[src/rtl/regfile_pkg.sv]
// Shared constants, dump FSM states and the read-mux select
// rule used by the register file read ports and dump beat load.
package regfile_pkg;

  localparam int DEF_DATA_W = 32;
  localparam int DEF_ADDR_W = 5;

  typedef enum logic [0:0] {
    ST_IDLE   = 1'b0,
    ST_STREAM = 1'b1
  } dump_st_e;

  typedef enum logic [1:0] {
    SEL_RF   = 2'd0,
    SEL_ZERO = 2'd1,
    SEL_BYP  = 2'd2
  } rd_sel_e;

  // r0 wins over bypass so a write to r0 never leaks through
  function automatic rd_sel_e rd_sel(
    input bit   zero_reg,
    input bit   bypass,
    input logic is_zero,
    input logic wr_hit
  );
    if (zero_reg && is_zero)
      return SEL_ZERO;
    if (bypass && wr_hit)
      return SEL_BYP;
    return SEL_RF;
  endfunction

endpackage

[src/rtl/regfile_dump_if.sv]
// Back-pressured dump stream: the register file is the master,
// the capture side is the slave.
interface regfile_dump_if
  import regfile_pkg::*;
#(
  parameter int DATA_W = DEF_DATA_W,
  parameter int ADDR_W = DEF_ADDR_W
);

  logic              dump_busy;
  logic              dump_valid;
  logic              dump_ready;
  logic [ADDR_W-1:0] dump_addr;
  logic [DATA_W-1:0] dump_data;
  logic              dump_last;

  modport master (
    output dump_busy,
    output dump_valid,
    input  dump_ready,
    output dump_addr,
    output dump_data,
    output dump_last
  );

  modport slave (
    input  dump_busy,
    input  dump_valid,
    output dump_ready,
    input  dump_addr,
    input  dump_data,
    input  dump_last
  );

endinterface

[src/rtl/regfile_dump_ctrl.sv]
// Dump FSM: walks idx 0..DEPTH-1 and holds each beat in a
// register so stalls never see later writes.
module regfile_dump_ctrl
  import regfile_pkg::*;
#(
  parameter int DATA_W = DEF_DATA_W,
  parameter int ADDR_W = DEF_ADDR_W
) (
  input  logic              clk,
  input  logic              rst_n,
  input  logic              dump_start,
  output logic [ADDR_W-1:0] ld_addr,
  input  logic [DATA_W-1:0] ld_data,
  regfile_dump_if.master    dump
);

  localparam logic [ADDR_W-1:0] LAST = {ADDR_W{1'b1}};

  dump_st_e          state;
  logic [ADDR_W-1:0] idx;
  logic [DATA_W-1:0] beat_data;
  logic              beat_last;
  logic              ld_en;
  logic              accept;

  assign accept = (state == ST_STREAM) && dump.dump_ready;

  always_comb begin
    ld_en   = 1'b0;
    ld_addr = idx + ADDR_W'(1);
    unique case (1'b1)
      (state == ST_IDLE): begin
        ld_en   = dump_start;
        ld_addr = '0;
      end
      (state == ST_STREAM): begin
        ld_en = accept && (idx != LAST);
      end
      default: ;
    endcase
  end

  always_ff @(posedge clk or negedge rst_n) begin
    if (!rst_n) begin
      state     <= ST_IDLE;
      idx       <= '0;
      beat_data <= '0;
      beat_last <= 1'b0;
    end else if (ld_en) begin
      state     <= ST_STREAM;
      idx       <= ld_addr;
      beat_data <= ld_data;
      beat_last <= (ld_addr == LAST);
    end else if (accept) begin
      state     <= ST_IDLE;
      beat_last <= 1'b0;
    end
  end

  assign dump.dump_busy  = (state == ST_STREAM);
  assign dump.dump_valid = (state == ST_STREAM);
  assign dump.dump_addr  = idx;
  assign dump.dump_data  = beat_data;
  assign dump.dump_last  = beat_last;

endmodule

[src/rtl/regfile_dump.sv]
// 2R/1W register file with optional r0 hardwiring, write
// bypass and a full-contents dump stream.
module regfile_dump
  import regfile_pkg::*;
#(
  parameter int DATA_W   = DEF_DATA_W,
  parameter int ADDR_W   = DEF_ADDR_W,
  parameter bit ZERO_REG = 1'b1,
  parameter bit BYPASS   = 1'b1
) (
  input  logic              clk,
  input  logic              rst_n,
  input  logic [ADDR_W-1:0] rd_addr_a,
  input  logic [ADDR_W-1:0] rd_addr_b,
  output logic [DATA_W-1:0] rd_data_a,
  output logic [DATA_W-1:0] rd_data_b,
  input  logic              wr_en,
  input  logic [ADDR_W-1:0] wr_addr,
  input  logic [DATA_W-1:0] wr_data,
  input  logic              dump_start,
  regfile_dump_if.master    dump
);

  localparam int DEPTH = 2 ** ADDR_W;

  logic [DATA_W-1:0] rf [DEPTH];
  logic [ADDR_W-1:0] ld_addr;
  logic [DATA_W-1:0] ld_data;
  logic              wr_ok;

  assign wr_ok = wr_en && !(ZERO_REG && (wr_addr == '0));

  always_ff @(posedge clk or negedge rst_n) begin
    if (!rst_n) begin
      for (int i = 0; i < DEPTH; i++)
        rf[i] <= '0;
    end else if (wr_ok) begin
      rf[wr_addr] <= wr_data;
    end
  end

  function automatic logic [DATA_W-1:0] rd_mux(
    input logic [ADDR_W-1:0] a,
    input logic [DATA_W-1:0] stored,
    input logic              we,
    input logic [ADDR_W-1:0] wa,
    input logic [DATA_W-1:0] wd
  );
    rd_sel_e s;
    s = rd_sel(ZERO_REG, BYPASS, a == '0, we && (wa == a));
    unique case (s)
      SEL_ZERO: return '0;
      SEL_BYP:  return wd;
      default:  return stored;
    endcase
  endfunction

  assign rd_data_a = rd_mux(rd_addr_a, rf[rd_addr_a],
                            wr_en, wr_addr, wr_data);
  assign rd_data_b = rd_mux(rd_addr_b, rf[rd_addr_b],
                            wr_en, wr_addr, wr_data);
  assign ld_data   = rd_mux(ld_addr, rf[ld_addr],
                            wr_en, wr_addr, wr_data);

  regfile_dump_ctrl #(
    .DATA_W (DATA_W),
    .ADDR_W (ADDR_W)
  ) u_ctrl (
    .clk        (clk),
    .rst_n      (rst_n),
    .dump_start (dump_start),
    .ld_addr    (ld_addr),
    .ld_data    (ld_data),
    .dump       (dump)
  );

endmodule

[src/flat_wrapper.sv]
// flat-port wrapper written by rule: the top's interface ports become plain ports
module regfile_dump_flat import regfile_pkg::*;
#(
  parameter int DATA_W   = DEF_DATA_W,
  parameter int ADDR_W   = DEF_ADDR_W,
  parameter bit ZERO_REG = 1'b1,
  parameter bit BYPASS   = 1'b1
)
  (clk, rst_n, rd_addr_a, rd_addr_b, rd_data_a, rd_data_b, wr_en, wr_addr, wr_data, dump_start, dump_dump_busy, dump_dump_valid, dump_dump_ready, dump_dump_addr, dump_dump_data, dump_dump_last);
  regfile_dump_if #(.DATA_W(DATA_W), .ADDR_W(ADDR_W)) dump_i ();
  input  logic clk;
  input  logic rst_n;
  input  logic [ADDR_W-1:0] rd_addr_a;
  input  logic [ADDR_W-1:0] rd_addr_b;
  output logic [DATA_W-1:0] rd_data_a;
  output logic [DATA_W-1:0] rd_data_b;
  input  logic wr_en;
  input  logic [ADDR_W-1:0] wr_addr;
  input  logic [DATA_W-1:0] wr_data;
  input  logic dump_start;
  output wire logic [$bits(dump_i.dump_busy)-1:0] dump_dump_busy;
  output wire logic [$bits(dump_i.dump_valid)-1:0] dump_dump_valid;
  input wire logic [$bits(dump_i.dump_ready)-1:0] dump_dump_ready;
  output wire logic [$bits(dump_i.dump_addr)-1:0] dump_dump_addr;
  output wire logic [$bits(dump_i.dump_data)-1:0] dump_dump_data;
  output wire logic [$bits(dump_i.dump_last)-1:0] dump_dump_last;
  assign dump_dump_busy = dump_i.dump_busy;
  assign dump_dump_valid = dump_i.dump_valid;
  assign dump_i.dump_ready = dump_dump_ready;
  assign dump_dump_addr = dump_i.dump_addr;
  assign dump_dump_data = dump_i.dump_data;
  assign dump_dump_last = dump_i.dump_last;
  regfile_dump #(.DATA_W(DATA_W), .ADDR_W(ADDR_W), .ZERO_REG(ZERO_REG), .BYPASS(BYPASS)) u_core (.clk(clk), .rst_n(rst_n), .rd_addr_a(rd_addr_a), .rd_addr_b(rd_addr_b), .rd_data_a(rd_data_a), .rd_data_b(rd_data_b), .wr_en(wr_en), .wr_addr(wr_addr), .wr_data(wr_data), .dump_start(dump_start), .dump(dump_i));
endmodule
[config.mk]
export PLATFORM = ihp-sg13g2
export DESIGN_NAME = regfile_dump_flat
export DESIGN_NICKNAME = d
export VERILOG_FILES = /design/src/rtl/regfile_pkg.sv /design/src/rtl/regfile_dump_if.sv /design/src/rtl/regfile_dump_ctrl.sv /design/src/rtl/regfile_dump.sv /design/src/flat_wrapper.sv
export SDC_FILE = /design/constraint.sdc
export NUM_CORES = 2
export LEC_CHECK = 0
export BUFFER_PORTS_ARGS = -buffer_cell sg13g2_buf_1
export CORE_ASPECT_RATIO = 1.5
export CORE_MARGIN = 25
export CORE_UTILIZATION = 50
export DETAILED_ROUTE_END_ITERATION = 6
export PLACE_DENSITY = 0.8
export SLEW_MARGIN = 10
export SYNTH_ARGS = -nofsm -noshare
export SYNTH_HDL_FRONTEND = slang
export SYNTH_SLANG_ARGS = --single-unit
[constraint.sdc]
create_clock -name clk -period 2.67 [get_ports clk]
set_input_delay 0.6675 -clock clk [delete_from_list [all_inputs] [get_ports clk]]
set_output_delay 0.6675 -clock clk [all_outputs]
set_load 0.05 [all_outputs]
# --- Word-level counts from Yosys, hierarchy flattened ---
# Cells that the tools add are included.
totals:
  elab_cells: 112
  reg_bits: 1063
  inputBits: 52
classes:
  n_eq_ne: 11
  magnitude_cmp: 5
  mux: 41
  add_sub_neg: 1
  reduce_logical: 13
  bitwise_logic: 5
ops:
  columns: ["operator", "count"]
  rows:
  - ["$bwmux W1024", 1]
  - ["$bmux W32 S5", 3]
  - ["$mux W32", 7]
  - ["$pmux W32 S2", 3]
  - ["$demux W32 S5", 1]
  - ["$ge A6 B6 Y1 const B", 4]
  - ["$mux W2", 12]
  - ["$not A5 Y6", 4]
  - ["$logic_not A5 Y1", 4]
  - ["$eq A5 B5 Y1", 3]
  - ["$mux W1", 12]
  - ["$logic_and A1 B1 Y1", 7]
  - ["$eq A2 B1 Y1 const B", 3]
  - ["$eq A2 B2 Y1 const B", 3]
  - ["$lt A6 B1 Y1 const B", 1]
  - ["$add A5 B1 Y5 const B", 1]
  - ["$eq A5 B5 Y1 const B", 1]
  - ["$mux W5", 1]
  - ["$ne A5 B5 Y1 const B", 1]
  - ["$pmux W1 S2", 1]
  - ["$reduce_bool A2 Y1", 1]
  - ["$logic_not A1 Y1", 1]
  - ["$not A1 Y1", 1]

# --- Depth between registers and ports, before layout ---
depth:
  ltp_word: 10
  mapped_depth: 13
  ltp_nobuf: 7

# --- Hierarchy ---
# A second synthesis with hierarchy kept.
hier_totals:
  cells_unflattened: 4889
  area_unflattened_um2: 119981.6
modules_own_cells:
  columns: ["mod", "cells_per_inst", "instances", "area_per_inst_um2"]
  rows:
  - ["regfile_dump", 4771, 1, 116951.6]
  - ["regfile_dump_ctrl", 118, 1, 3030.0]

# --- Least setup slack after synthesis ---
# Ideal clock, no wire load.
synth_path:
  path_kind: "input-to-output"
  start: "input rd_addr_b[2]"
  end: "output rd_data_b[7]"
  arrival_ns: 1.962
  path_stages: 8
  n_path_buf: 3
  path_slack_ns: 0.040
  cell_sequence: "buf_4 > buf_2 > buf_2 > mux4_1 > mux4_1 > nand2b_1 > o21ai_1 > o21ai_1"
synth_via:
  elab_chain_cells: 8
synth_lines:
  columns: ["item", "line_no", "rtl"]
  rows:
  - ["from (decl)", "flat_wrapper.sv:14", "input logic [ADDR_W-1:0] rd_addr_b;"]
  - ["$eq A5 B5 Y1", "regfile_dump.sv:50", "s = rd_sel(ZERO_REG, BYPASS, a == '0, we && (wa == a));"]
  - ["$logic_and A1 B1 Y1", "regfile_dump.sv:50", null]
  - ["$mux W1 (2 in series)", "regfile_pkg.sv:28", "if (bypass && wr_hit)"]
  - ["$mux W2", "regfile_pkg.sv:30", "return SEL_RF;"]
  - ["$mux W2", "regfile_pkg.sv:28", null]
  - ["$eq A2 B2 Y1 / $eq A2 B1 Y1 (equally long branches)", "regfile_dump.sv:51", "unique case (s)"]
  - ["$pmux W32 S2 (*)", "regfile_dump.sv:51", null]
  - ["to (decl)", "flat_wrapper.sv:16", "output logic [DATA_W-1:0] rd_data_b;"]
# Mark *: on every way between the ends. The rest lies on a longest branch, timed or not. The select of a mux whose other input is x is not followed.

# --- Final worst setup path ---
layout_path:
  start: "input rd_addr_b[0]"
  end: "output rd_data_b[0]"
# The elaborated chain is that of the path after synthesis.

==> impl_metrics.yaml <==
power_and_ir_drop:
  intPower_mw: 42.4
  finalPower_mw: 60.1
  power_frac_seq_pct: 45.9
  p_sw_mw: 17.7
  ir_worst_vdd_mv: 10.2
  switching_share_pct: 29.5
  comb_power_share_pct: 29.4
  clock_power_share_pct: 24.7
  leakagePower_nw: 7450
  p_per_area_nw_per_um2: 424
die:
  die_w_um: 450
  rows: 158
  io-pin-count: 156
  die-area_um2: 292000
  die_h_um: 650
  start_util_pct: 50.3
  num_tap_cells: 0
  core_area_um2: 239000
drt:
  totalWireLength_mm: 396
  routedWlPerCell_um: 59.2
  drtAntennaViolNets: 0
  drtIter0Drc: 8478
  vias: 61500
  dr.pass1.iters: 5
  drcViolationCount: 0
  via_per_inst: 9.19
grt:
  grt_pass1_wl_mm: 538
  antenna_found_initial: 1
  grt_max_degree: 17
  grt.overflow.total: 0
  grt_pass1_vias: 55800
  track_usage_pct: 16.6
cts:
  clk_path_buf_depth: 4
  cts-buffers-inserted: 178
  clock-sinks: 1031
  htree_levels: 5
  clk_latency_ps: 440
  cts_tree: "built"
  clockRootBuffer: "buf_16"
  path_clk_slew_ps: 20
synthesis:
  ys_ff_latch: 1031
  syn-cell-area_um2: 120000
  synthCells: 5683
  yosysWarnings: 1
  synth.distinct_cells: 37
  synth_nets: 5735
  avgSynthCellArea_um2: 21.1
  synth-seq-area-share_pct: 42.1
placed_design:
  pre_cts_ws_ps: -649
  post-dp-hpwl_mm: 289
  gp_congestion: 0.613
  io_buffers: 155
sta:
  rsz0062_at_grt: "true"
  maxSlewViolCount: 0
  tightestPinTransition_ps: 697
  skew_ps: 23.9
  fin_crit_sh_pct: 106
  setup_viol: 54
  fin_crit_ps: 2830
  max_freq_mhz: 353
  slew_headroom_pct: 72.2
  drv_fanout: 1
  fin_ws_ps: -163
  hold_viol: 0
status:
  violations: "fanout limit, setup timing"
  run_status: "finished with violations"
setup_path:
  crit_top_cell: "buf_16"
  cp-startpoint: "rd_addr_b[0]"
  reg2reg_depth: 10
  crit_end: "rd_data_b[0]"
  arrival_ps: 2170
  required_ps: 2000
  path_cells: "buf_8, buf_16, buf_16, buf_16, nor2b_1, a21oi_1, a21oi_1, mux4_1, o21ai_1, o21ai_1, buf_4, buf_8"
  slowest_delay_ps: 320
  r2r_end: "u_core.u_ctrl.dump.dump_data[10]"
  crit_fanout: 8
  critPathKind: "in -> out"
  crit-reg2reg-launch: "u_core.u_ctrl.dump.dump_addr[1]"
  startpoint_type: "primary input"
  critPathSlowestCell: "o21ai_1"
  end_kind: "output pin"
  reg2reg_slack_ps: 80
layout:
  layout-drive-gt1-share_pct: 14.5
  area_growth_pct: 18.2
  final_util_pct: 59.5
  fillers: 10600
  fin_nets: 6743
min_path:
  hold_path.class: "reg -> reg"
run:
  cap_violations: 0
stage by stage:
| stage | instances | instance area, µm² | hold slack [ps] | setup TNS [ps] |
|---|---|---|---|---|
| finish | 6692 | 142000 | 294 | -2830 |
| global route | 6691 | 142000 | 306 | -9170 |
| CTS | 6665 | 141000 | 298 | -2040 |
| detailed placement | 6445 | 129000 | 289 | -22280 |
| global placement | 6445 | 129000 | 286 | -22440 |
| floorplan | 5683 | 120000 | 299 | 0 |
cells in the final DEF, fill, tap and decap left out, drive strengths merged, types with 129 or more instances in the layout:
cell	n
nor2	129
nand2	242
o21ai	503
inv	139
a22oi	221
mux2	1071
nand2b	201
mux4	566
buf	1750
a21oi	241
dfrbpq	1031
worst min-delay path by stage:
stage                                startpoint                               end  cells past startpoint
2_1_floorplan                    u_core.rf[734]                    u_core.rf[734]                      2
3_3_place_gp   u_core.u_ctrl.dump.dump_data[27]  u_core.u_ctrl.dump.dump_data[27]                      2
3_5_place_dp    u_core.u_ctrl.dump.dump_data[4]   u_core.u_ctrl.dump.dump_data[4]                      2
4_1_cts         u_core.u_ctrl.dump.dump_data[3]   u_core.u_ctrl.dump.dump_data[3]                      2
5_1_grt        u_core.u_ctrl.dump.dump_data[28]  u_core.u_ctrl.dump.dump_data[28]                      2
6_report        u_core.u_ctrl.dump.dump_data[3]   u_core.u_ctrl.dump.dump_data[3]                      2
cell type report:
type                       instances  area (µm²)  share of cell area [%]
multi-input combinational       3771       61500                    43.3
antenna                            1        5.44                 0.00384
sequential                      1031       50500                    35.6
clock buffer                     179        8120                    5.72
clock inverter                     1        5.44                 0.00384
inverter                         138         777                   0.547
timing repair buffer            1571       21000                    14.8
metal layers:
| layer | routed length [µm] | part of all wire [%] | vias up | global-route usage (%) |
|---|---|---|---|---|
| Metal4 | 75600 | 19 | 424 | 6.35 |
| Metal2 | 163000 | 41 | 29300 | 38.8 |
| Metal1 | - | - | 24700 | - |
| Metal5 | 3390 | 0.85 | - | 0.150 |
| Metal3 | 154000 | 39 | 7011 | 23.4 |
what timing repair did:
item	4_1_cts	5_1_grt
endpoints found under the setup margin	64	65
setup buffers	48	31
hold buffers	0	0
pin swaps	75	45
gates resized for setup	310	110
flip-flops by register name (all words and copies together), names as in the netlist:
name	flops
u_core.u_ctrl.dump.dump_addr	5
u_core.u_ctrl.dump.dump_busy	1
u_core.u_ctrl.dump.dump_last	1
u_core.u_ctrl.dump.dump_data	32
u_core.rf	992
critical path, delay by kind of cell:
kind                   cells  cell delay [ps]
buffers and inverters      6              490
muxes                      1              260
AOI/OAI and AO/OA          4              680
and+or+nand+nor            1               40
cells in the mapped netlist, drive strengths merged:
cell / n / area share [%]
xor2: 3 / 0.036
or4: 3 / 0.036
nor3: 109 / 0.82
and2: 10 / 0.076
a21oi: 241 / 1.9
xnor2: 11 / 0.13
mux2: 1071 / 16
nand4: 55 / 0.50
mux4: 566 / 18
nand2b: 201 / 1.5
a22oi: 221 / 2.0
a21o: 69 / 0.73
nand3b: 23 / 0.24
buf: 743 / 6.2
nand3: 79 / 0.60
inv: 138 / 0.63
o21ai: 503 / 3.8
nor2b: 99 / 0.76
and4: 6 / 0.073
nor4: 18 / 0.18
nor2: 129 / 0.79
and3: 5 / 0.053
or3: 13 / 0.14
a221oi: 67 / 0.81
nand2: 242 / 1.5
dfrbpq: 1031 / 42
or2: 27 / 0.20
logic make-up (layout without fill, tap and decap cells):
logic type	count (synthesis)	count (layout)	synth area share, %
mux	1637	1637	34.2
xor+xnor	14	14	0.169
simple gates	1019	1019	7.46
flops	1031	1031	42.1
buf+inv	881	1889	6.88
compound gates	1101	1101	9.23
other cells	0	1	0
power groups by stage:
stage	Combinational, mW	Clock, mW	Sequential, mW
after floorplan	10.7	0	26.7
after global placement	15.9	0	27.3
after detailed placement	16.3	0	27.5
after CTS	16.7	14.6	27.4
after global routing	18.3	15.2	27.7
final	17.7	14.8	27.6
Note: power is estimated with default switching activity, not from simulation.
